==> src/rtl/d2d_credit_scheduler.sv <==
// Credit-based round-robin scheduler for one die-to-die transmit slot,
// with a link bring-up FSM that reloads all credit pools on link-up.
module d2d_credit_scheduler #(
  parameter int NUM_REQ   = 4,
  parameter int CREDITS   = 8,
  parameter int INIT_WAIT = 16,
  localparam int VW = (NUM_REQ > 1) ? $clog2(NUM_REQ) : 1,
  localparam int CW = $clog2(CREDITS) + 1,
  localparam int IW = $clog2(INIT_WAIT + 1)
) (
  input  logic               clk,
  input  logic               rstn,
  input  logic               link_up,
  input  logic [NUM_REQ-1:0] req,
  output logic [NUM_REQ-1:0] gnt,
  output logic               link_valid,
  output logic [VW-1:0]      link_vc,
  input  logic               cred_ret_valid,
  input  logic [VW-1:0]      cred_ret_vc,
  output logic [NUM_REQ-1:0] credit_avail,
  output logic [1:0]         state,
  output logic               credit_err
);

  typedef enum logic [1:0] {
    DOWN   = 2'd0,
    INIT   = 2'd1,
    ACTIVE = 2'd2
  } state_t;

  localparam logic [CW-1:0] CMAX  = CW'(CREDITS);
  localparam logic [IW-1:0] ILAST = IW'(INIT_WAIT - 1);

  state_t         state_q, state_d;
  logic [IW-1:0]  init_q, init_d;
  logic [CW-1:0]  cnt_q [NUM_REQ];
  logic [CW-1:0]  cnt_d [NUM_REQ];
  logic [VW-1:0]  ptr_q;
  logic [VW-1:0]  win;
  logic           found;
  logic           active_ok;
  logic           do_gnt;
  logic           ret_ok;
  logic           bad_vc;
  logic           err_set;
  logic [NUM_REQ-1:0] elig;

  always_comb begin
    state_d = state_q;
    init_d  = init_q;
    unique case (state_q)
      DOWN: begin
        init_d = '0;
        if (link_up) state_d = INIT;
      end
      INIT: begin
        if (!link_up) state_d = DOWN;
        else if (init_q == ILAST) state_d = ACTIVE;
        else init_d = init_q + 1'b1;
      end
      ACTIVE: begin
        if (!link_up) state_d = DOWN;
      end
      default: state_d = DOWN;
    endcase
  end

  // A link drop in ACTIVE suppresses grants and returns on that same edge.
  assign active_ok = (state_q == ACTIVE) && link_up;
  assign ret_ok    = active_ok && cred_ret_valid;
  assign bad_vc    = int'(cred_ret_vc) >= NUM_REQ;

  always_comb begin
    for (int i = 0; i < NUM_REQ; i++)
      elig[i] = req[i] && (cnt_q[i] != '0);
  end

  always_comb begin
    win   = '0;
    found = 1'b0;
    for (int off = 0; off < NUM_REQ; off++) begin
      if (!found && elig[(int'(ptr_q) + off) % NUM_REQ]) begin
        found = 1'b1;
        win   = VW'((int'(ptr_q) + off) % NUM_REQ);
      end
    end
  end

  assign do_gnt = active_ok && found;

  always_comb begin
    err_set = ret_ok && bad_vc;
    for (int i = 0; i < NUM_REQ; i++) begin
      cnt_d[i] = cnt_q[i];
      if (!active_ok) begin
        cnt_d[i] = CMAX;
      end else begin
        if (ret_ok && !bad_vc && int'(cred_ret_vc) == i) begin
          if (!(do_gnt && int'(win) == i)) begin
            if (cnt_q[i] == CMAX) err_set = 1'b1;
            else cnt_d[i] = cnt_q[i] + 1'b1;
          end
        end else if (do_gnt && int'(win) == i) begin
          cnt_d[i] = cnt_q[i] - 1'b1;
        end
      end
    end
  end

  always_ff @(posedge clk or negedge rstn) begin
    if (!rstn) begin
      state_q    <= DOWN;
      init_q     <= '0;
      ptr_q      <= '0;
      gnt        <= '0;
      link_valid <= 1'b0;
      link_vc    <= '0;
      credit_err <= 1'b0;
      for (int i = 0; i < NUM_REQ; i++) cnt_q[i] <= CMAX;
    end else begin
      state_q    <= state_d;
      init_q     <= init_d;
      link_valid <= do_gnt;
      gnt        <= do_gnt ? (NUM_REQ'(1) << win) : '0;
      link_vc    <= do_gnt ? win : '0;
      if (do_gnt) ptr_q <= VW'((int'(win) + 1) % NUM_REQ);
      if (err_set) credit_err <= 1'b1;
      for (int i = 0; i < NUM_REQ; i++) cnt_q[i] <= cnt_d[i];
    end
  end

  always_comb begin
    for (int i = 0; i < NUM_REQ; i++)
      credit_avail[i] = (cnt_q[i] != '0);
  end

  assign state = state_q;

endmodule

==> config.mk <==
export PLATFORM = asap7
export DESIGN_NAME = d2d_credit_scheduler
export DESIGN_NICKNAME = d
export VERILOG_FILES = /design/src/rtl/d2d_credit_scheduler.sv
export SDC_FILE = /design/constraint.sdc
export NUM_CORES = 1
export LEC_CHECK = 0
export BUFFER_PORTS_ARGS = -buffer_cell BUFx2_ASAP7_75t_R
export CORE_AREA = 2.5 2.5 11.4 11.6
export CORNER = TC
export DETAILED_ROUTE_END_ITERATION = 6
export DIE_AREA = 0 0 13.9 14.1
export HOLD_SLACK_MARGIN = 6.0
export PLACE_DENSITY = 0.67
export SLEW_MARGIN = 20
export SYNTH_ARGS = -nofsm -noshare
export SYNTH_HDL_FRONTEND = slang
export SYNTH_SLANG_ARGS = --single-unit
==> constraint.sdc <==
# times in ps, capacitances in fF
create_clock -name clk -period 560 [get_ports clk]
set_input_delay 56 -clock clk [delete_from_list [all_inputs] [get_ports clk]]
set_output_delay 56 -clock clk [all_outputs]
set_load 2 [all_outputs]
==> metrics.md, run 1 <==
| Metric | Value |
|---|---|
| Result of the run | completed |
| Layout Skew | about 5 ps |
| Setup tns final | 0 ps |
| Reg clk slew, reported paths | about 33 ps |
| Most numerous cell in the Yosys netlist | INVx1 |
| Commonest register cell after synthesis | DFFASRHQNx1 |
| Finished Cell Area | between 30 and 40 um2 |
| Ranking of synthesized cells by area | DFFASRHQNx1 36%, INVx1 5.3%, FAx1 4.7% |
| Area post-placement | between 30 and 40 um2 |
| Iter 0 DRT Violations | 93 |
| Post-CTS Setup Inserts | 0 |
| Area occupied by multi-input gates | between 15 and 20 um2 |
| Area growth syn-to-layout | 14.08% |
| Final RePlAce weighted congestion | around 0.54 |
| Final WL | 695 um |
| Async SR Flop Fraction | 100.0% |
| Initial Util | approximately 45% |
| Max-cap viol count | 0 |
| Final worst-path cycle share | 80.78% |
| Commonest cells in the netlist | 42 x INVx1, 33 x DFFASRHQNx1, 17 x AO21x1 |
| Routed length on M2 | 267 um |
| Hold Vio Cnt, Final | 0 |
| Synthesized cell area | around 34 um2 |
| Filler instances | 416 |
| Core region area | 76.52 um2 |
| ANT nets after route | 0 |
| Synth Register Bits | 33 |
| Clock Tree Root | BUFx2 |
| Post-Synthesis Cells | 260 |
| Post-route setup slack | about 110 ps |
| Leak | 31.61 nW |
| H-tree lvl count | 2 |
| Gr usage total | about 4.4% |
| WS Path Type | reg2reg |
| First-pass GRT wire length | approximately 1100 um |
| Diode count | 0 |
| Grt total ovfl | 0 |
| Crit start category | flop |
| Final nets | between 300 and 400 |
| DR WL/cell | 1.844 um |
| Setup violators final | 0 |
| Resize count post-CTS | 0 |
| Ratio of cells with drive above 1 in the final layout | around 29% |
| Post-DP HPWL | 542 um |
| Pin count of the biggest net entering global routing | 34 |
| Row count | 32 |
| Least-Margin Pin Slew | about 150 ps |
| Drt via density | ~6.6 |
| Crit path required time | between 600 and 700 ps |
| DR pass1 iterations | 2 |
| Fmax | 2211 MHz |
| Endpoint type of the worst setup path | flop |
| Top-Level Pins | 24 |
| Synth warn | 1 |
| Max FO, Critical Path | 10 |
| Max clock buf depth | 2 |
| # DRC | 0 |
| # clock sinks | 33 |
| Worst-Skew Late Latency | 52 ps |
| VDD IR max | between 1 and 1.5 mV |
| Inserted Clock Buffers | 5 |
| Die area | a little under 200 um2 |
| RSZ-0062 raised after global routing | false |
| Synth unique cells | 38 |
| Slew HR | about 53% |
| Cts hold-fix bufs | 0 |
| Critical path arrival | approximately 500 ps |
| Final min period | ~450 ps |
| Via count | between 2000 and 2500 |
| Leading area contributor after synthesis | DFFASRHQNx1 |
| Routed wl M3 | between 300 and 400 um |
| Detail Route M4 WL | 82 um |
| Sequential cell area fraction in the yosys report | 36.39% |
| Final design utilization | ~51% |
| Die Y | ~14 um |
| Power Density | roughly 3100 nW/um2 |
| Yosys top cell area share | a little over a third |
| Final Hold Slack | approximately 25 ps |
| Register area | about 13 um2 |
| Hold Path Class | in2async |
| IO buf count | 23 |
| Die X | between 10 and 15 um |
| Max-slew violations | 0 |
| Vias in the first global route | 2247 |
| CTS tree | built |
| Avg Cell Area, Syn | 0.1322 um2 |
| Pre-CTS setup slack | approximately 120 ps |
## report_power, final
group	internal (mW)	switching, mW	leakage (nW)	total [mW]
Sequential	0.0464	0.00321	5.15	0.0496
Combinational	0.00766	0.0120	25.3	0.0197
Clock	0.0284	0.0242	1.13	0.0526
Total	0.0824	0.0394	31.6	0.122
## metal layers
layer	up-vias	track usage, %	part of all wire [%]
M2	1402	9.769	38
M7	-	0	0
M6	0	0	0
M3	129	8.376	48
M1	945	-	-
M5	0	0.8494	1.4
M4	14	2.206	12
## worst max-delay path, cell delays in order, from the launching register on
cell         delay, ps
DFFASRHQNx1         96
INVx5               17
OR3x1               56
OR4x1               65
FAx1                38
FAx1                39
OR4x1               44
OR4x1               38
OA211x2             36
OA21x2              18
## cell usage in the layout (no fill, tap or decap), types with 6 or more instances in the layout
master / netlist / routed
INVx1: 42 / 42
DFFASRHQNx1: 33 / 33
TIEHIx1: 1 / 33
BUFx2: 6 / 28
AO21x1: 17 / 17
AND3x1: 14 / 14
OR4x1: 13 / 13
AND2x2: 12 / 12
NAND2x1: 12 / 12
OAI21x1: 12 / 12
OR3x1: 11 / 11
OA21x2: 10 / 10
OA211x2: 9 / 9
FAx1: 8 / 8
AND4x1: 7 / 7
OR2x2: 6 / 6
NOR2x1: 6 / 6
## registers in the layout, summed over array words and instances (netlist names)
register	flops
cnt_q	16
credit_err	1
gnt	4
init_q	5
link_valid	1
link_vc	2
ptr_q	2
state	2
## metrics by stage
step                cells  power, mW
global placement      369    0.07069
detailed placement    369    0.07082
finish                377     0.1219
floorplan             292    0.06598
CTS                   377     0.1230
global route          377     0.1263
## worst paths after layout
| path | cells after the start | end | slack (ps) | startpoint |
|---|---|---|---|---|
| max | 9 | cnt_q[11] | 108 | state[0] |
| min | 1 | gnt[0] | 25 | rstn |
| max reg2reg | 9 | cnt_q[11] | 108 | state[0] |
| min reg2reg | 1 | cnt_q[9] | 62 | cnt_q[9] |
| max in group asynchronous | 1 | cnt_q[7] | 463 | rstn |
| min in group clk | 2 | state[1] | 28 | link_up |
## logic make-up (layout without fill, tap and decap cells)
kind of cell	Yosys count	after routing	share of synthesized area (%)
buffers and inverters	58	79	9.584
DFF	33	33	36.39
other	1	33	0.1272
and+or+nand+nor	91	91	25.57
adders and majority gates	8	8	4.750
AOI/OAI and AO/OA	64	64	21.25
xor gates and xnor gates	5	5	2.332
## layout make-up
type                            count  share of cell area (%)
Clock buffer                        8                   2.342
Sequential cell                    33                   31.90
Tap cell                           64                   4.758
Tie cell                           33                   3.680
Timing Repair Buffer               23                   4.275
Inverter                           48                   5.799
Multi-Input combinational cell    168                   47.25
Note: power is estimated with default switching activity, not from simulation.
==> run 2, diff against run 1 <==
--- a/config.mk
+++ b/config.mk
@@ -11,7 +11,7 @@
 export DETAILED_ROUTE_END_ITERATION = 6
 export DIE_AREA = 0 0 13.9 14.1
 export HOLD_SLACK_MARGIN = 6.0
-export PLACE_DENSITY = 0.67
+export PLACE_DENSITY = 0.69
 export SLEW_MARGIN = 20
 export SYNTH_ARGS = -nofsm -noshare
 export SYNTH_HDL_FRONTEND = slang
==> constraint.sdc (replaced) <==
# times in ps, capacitances in fF
create_clock -name clk -period 414 [get_ports clk]
set_input_delay 41.4 -clock clk [delete_from_list [all_inputs] [get_ports clk]]
set_output_delay 41.4 -clock clk [all_outputs]
set_load 2 [all_outputs]
==> metrics.md, run 2 (same netlist as run 1, synthesis figures left out) <==
| Metric | Value |
|---|---|
| Die Y | ~14 um |
| Endpoint type of the worst setup path | flop |
| Power Density | 4140 nW/um2 |
| Final design utilization | between 50% and 60% |
| DR WL/cell | around 1.8 um |
| Largest register FFs | 16 |
| CP cell instances | INVx5, OR3x1, OR4x1, FAx1, FAx1, OR4x1, OR4x1, OA211x2, OA21x2 |
| Worst-Skew Late Latency | ~52 ps |
| Leak | between 30 and 40 nW |
| Crit start category | flop |
| Setup tns final | 0 ps |
| Largest register by flop count | cnt_q |
| Drt via density | roughly 6.5 |
| Final min period | about 380 ps |
| Iter 0 DRT Violations | between 80 and 90 |
| Reg clk slew, reported paths | roughly 33 ps |
| Worst R2R Setup Slack | 36 ps |
| Least-Margin Pin Slew | 154.4 ps |
| Final WL | ~710 um |
| Post-DP HPWL | 548.2 um |
| Initial Util | around 45% |
| DR pass1 iterations | 2 |
| Result of the run | completed |
| Inserted Clock Buffers | 5 |
| RSZ-0062 raised after global routing | false |
| CTS tree | built |
| Area post-placement | just under 40 um2 |
| Hold Path Class | in2async |
| # clock sinks | 33 |
| Area growth syn-to-layout | 15.61% |
| Top-Level Pins | 24 |
| Final worst-path cycle share | between 90 and 100% |
| Slowest stage delay, CP | around 77 ps |
| Max stage delay cell, worst path | DFFASRHQNx1 |
| VDD IR max | ~1.4 mV |
| Clock Tree Root | BUFx2 |
| Hold Vio Cnt, Final | 0 |
| CP most frequent cell | OR4x1 |
| Die area | about 200 um2 |
| Slew HR | between 50% and 60% |
| First-pass GRT wire length | ~1200 um |
| Pre-CTS setup slack | ~38 ps |
| Max-cap viol count | 0 |
| Placed Cells | 375 |
| IO buf count | 23 |
| Final nets | ~340 |
| ANT nets after route | 0 |
| Pin count of the biggest net entering global routing | 34 |
| Ratio of cells with drive above 1 in the final layout | 30.41% |
| Max-slew violations | 0 |
| Final Hold Slack | between 10 and 15 ps |
| Setup violators final | 0 |
| Top flop regs | cnt_q x16, init_q x5, gnt x4 |
| Max clock buf depth | 2 |
| Via count | roughly 2500 |
| Fmax | 2645 MHz |
| Crit Reg-Reg Startpoint | state[0] |
| Core region area | about 77 um2 |
| Crit path required time | approximately 460 ps |
| H-tree lvl count | 2 |
| Diode count | 0 |
| Resize count post-CTS | 0 |
| Gr usage total | 4.484% |
| Row count | 32 |
| WS Path Type | reg2reg |
| # DRC | 0 |
| Critical path arrival | 428 ps |
| Cts hold-fix bufs | 0 |
| Post-route setup slack | ~36 ps |
| Layout Skew | between 5 and 6 ps |
| Post-CTS Setup Inserts | 0 |
| Final RePlAce weighted congestion | between 0.5 and 0.6 |
| Power consumption | approximately 160 uW |
| Crit path launch | state[0] |
| Grt total ovfl | 0 |
| Max FO, Critical Path | 6 |
| Commonest non-fill, non-tap cell in the layout | INVx1 |
| Die X | ~14 um |
| Final Non-Filler Cells | roughly 380 |
| Vias in the first global route | roughly 2400 |
| Most frequent cells in the layout | 42 x INVx1, 33 x DFFASRHQNx1, 33 x TIEHIx1 |
| Finished Cell Area | between 30 and 40 um2 |
-- run 2: cell types whose count changed in the layout (fill, tap and decap cells not counted) --
cell	before	now
BUFx3	0	6
-- run 2: worst max-delay path, delay by kind of cell, from the launching register on --
kind                       cells  cell delay (ps)
buffers and inverters          1               14
and+or+nand+nor                4              162
DFF                            1               77
AOI/OAI and AO/OA              2               53
adders and majority gates      2               70
-- run 2: metal layers --
layer | global-route usage (%) | up-vias | wire length [um]
M3 | 8.931 | 145 | 343
M6 | 0 | 0 | 0
M5 | 1.057 | 0 | 13
M2 | 9.848 | 1387 | 270
M1 | - | 957 | -
M4 | 1.905 | 17 | 78
M7 | 0 | - | 0
-- run 2: cell type report --
cell class                 count  area [um2]
inverter                      48       2.274
sequential                    33       12.51
tap                           64       1.866
clock buffer                   8      0.9185
timing repair buffer          29       2.202
fill                         425       36.77
tie                           33       1.443
multi-input combinational    168       18.53
-- run 2: worst paths after layout --
check	end	depth (start not counted)
max	cnt_q[11]	9
min	ptr_q[1]	1
max reg2reg	cnt_q[11]	9
min reg2reg	cnt_q[9]	1
max in group asynchronous	cnt_q[7]	1
min in group clk	state[1]	2
-- run 2: power breakdown --
part	internal [mW]	switching, mW
registers	0.0627	0.00407
clock network	0.0384	0.0324
logic	0.0105	0.0164
==> run 3, diff against run 2 <==
--- a/config.mk
+++ b/config.mk
@@ -8,10 +8,11 @@
 export BUFFER_PORTS_ARGS = -buffer_cell BUFx2_ASAP7_75t_R
 export CORE_AREA = 2.5 2.5 11.4 11.6
 export CORNER = TC
+export CTS_CLUSTER_SIZE = 20
 export DETAILED_ROUTE_END_ITERATION = 6
 export DIE_AREA = 0 0 13.9 14.1
 export HOLD_SLACK_MARGIN = 6.0
-export PLACE_DENSITY = 0.69
+export PLACE_DENSITY = 0.64
 export SLEW_MARGIN = 20
 export SYNTH_ARGS = -nofsm -noshare
 export SYNTH_HDL_FRONTEND = slang
==> constraint.sdc (replaced) <==
# times in ps, capacitances in fF
create_clock -name clk -period 480 [get_ports clk]
set_input_delay 48 -clock clk [delete_from_list [all_inputs] [get_ports clk]]
set_output_delay 48 -clock clk [all_outputs]
set_load 2 [all_outputs]
==> metrics.md, run 3 (same netlist as run 1, synthesis figures left out) <==
| Metric | Value |
|---|---|
| Largest register by flop count | cnt_q |
| Reg clk slew, reported paths | 32 ps |
| Crit path required time | 529 ps |
| Endpoint type of the worst setup path | flop |
| Post-DP HPWL | ~530 um |
| Via count | 2514 |
| WS Path Type | reg2reg |
| Setup violators final | 0 |
| Most frequent cells in the layout | 42 x INVx1, 33 x DFFASRHQNx1, 33 x TIEHIx1 |
| Die area | approximately 200 um2 |
| Die Y | 14.10 um |
| Pin count of the biggest net entering global routing | 34 |
| First-pass GRT wire length | about 1100 um |
| Max-slew violations | 0 |
| IO buf count | 23 |
| Grt total ovfl | 0 |
| Max clock buf depth | 2 |
| Slew HR | around half |
| Final worst-path cycle share | between 80% and 90% |
| R2R cell count | 9 |
| GRT M3 Usage | 8.175% |
| Final nets | roughly 330 |
| Clock Tree Root | BUFx2 |
| Ratio of cells with drive above 1 in the final layout | between 20 and 30% |
| Commonest non-fill, non-tap cell in the layout | INVx1 |
| H-tree lvl count | 2 |
| GRT busiest layer | M2 |
| # DRC | 0 |
| CTS tree | built |
| Worst-Skew Late Latency | between 50 and 60 ps |
| Top-Level Pins | 24 |
| Hold Path Class | in2async |
| Setup tns final | 0 ps |
| DR WL/cell | approximately 1.8 um |
| DR pass1 iterations | 3 |
| Top flop regs | cnt_q x16, init_q x5, gnt x4 |
| Leak | roughly 32 nW |
| Final min period | 423.2 ps |
| Drt via density | between 6 and 7 |
| Cts hold-fix bufs | 0 |
| Max-cap viol count | 0 |
| Fmax | between 2000 and 2500 MHz |
| GR Layer Usage M2 | about 9.9% |
| Worst R2R Setup Slack | 57 ps |
| Iter 0 DRT Violations | 63 |
| Initial Util | between 40% and 50% |
| Final Non-Filler Cells | about 380 |
| Reg-to-Reg End | cnt_q[11] |
| RSZ-0062 raised after global routing | false |
| Final WL | a little under 700 um |
| Largest register FFs | 16 |
| Area growth syn-to-layout | 14.38% |
| M4 Usage GRT | 1.765% |
| Final RePlAce weighted congestion | 0.5468 |
| Post-CTS Setup Inserts | 0 |
| Hold Vio Cnt, Final | 0 |
| Crit start category | flop |
| Diode count | 0 |
| Crit Reg-Reg Startpoint | state[0] |
| Power Density | roughly 3500 nW/um2 |
| Inserted Clock Buffers | 5 |
| ANT nets after route | 0 |
| Placed Cells | 371 |
| Vias in the first global route | between 2000 and 2500 |
| Row count | 32 |
| Core region area | 76.52 um2 |
| Max FO, Critical Path | 8 |
| Resize count post-CTS | 0 |
| Filler instances | 420 |
| # clock sinks | 33 |
| Least-Margin Pin Slew | about 160 ps |
| Gr usage total | around 4.3% |
| VDD IR max | approximately 1.1 mV |
| Result of the run | completed |
| Layout Skew | about 4.6 ps |
| Critical path arrival | between 400 and 500 ps |
| Die X | approximately 14 um |
## run 3: cell count changes in the layout (fill, tap and decap cells not counted), sizes merged
cell / before / now
BUF: 37 / 33
## run 3: how the worst max path moves through the flow
stage | start | end | slack, ps | cells after the start
after floorplan | state[0] | cnt_q[11] | 77 | 12
after global placement | state[0] | cnt_q[11] | 69 | 9
after detailed placement | state[0] | cnt_q[11] | 62 | 9
after CTS | state[0] | cnt_q[11] | 58 | 9
after global routing | state[0] | cnt_q[11] | 41 | 9
final | state[0] | cnt_q[11] | 57 | 9
## run 3: cell type report
cell class / instances / area, um2 / area share, %
inverters: 48 / 2.274 / 5.784
repair buffers: 25 / 1.852 / 4.709
tie cells: 33 / 1.443 / 3.671
clock buffers: 8 / 0.8456 / 2.151
flip-flops and latches: 33 / 12.51 / 31.81
well taps: 64 / 1.866 / 4.746
multi-input cells: 168 / 18.53 / 47.13
## run 3: stage by stage
| stage | hold slack, ps | utilization [%] | area (um2) | worst slack (ps) | total power, mW |
|---|---|---|---|---|---|
| after floorplan | 21.33 | - | 35.78 | 76.80 | 0.07697 |
| after global placement | 63.57 | 50.29 | 38.48 | 68.57 | 0.08227 |
| after detailed placement | 63.77 | 50.29 | 38.48 | 62.01 | 0.08231 |
| after CTS | 19.09 | 51.39 | 39.32 | 58.33 | 0.1398 |
| after global routing | 17.13 | 51.39 | 39.32 | 40.69 | 0.1440 |
| final | 18.46 | 51.39 | 39.32 | 56.84 | 0.1388 |
## run 3: report_power, final
part	leakage, nW	switching (mW)	internal, mW	total [mW]
clock network	1.02	0.0283	0.0300	0.0582
logic	25.8	0.0138	0.00893	0.0228
registers	5.15	0.00367	0.0541	0.0578
total	31.9	0.0458	0.0930	0.139
## run 3: layer usage
metal,routed length [um],vias up
M7,0,-
M2,285,1426
M3,330,126
M6,0,0
M4,65,13
M1,-,949
M5,11,0
## run 3: critical path: stages (launching register included)
cell	delay, ps
DFFASRHQNx1	94
INVx5	17
OR3x1	34
OR4x1	59
FAx1	39
FAx1	39
OR4x1	44
OR4x1	37
OA211x2	35
OA21x2	18
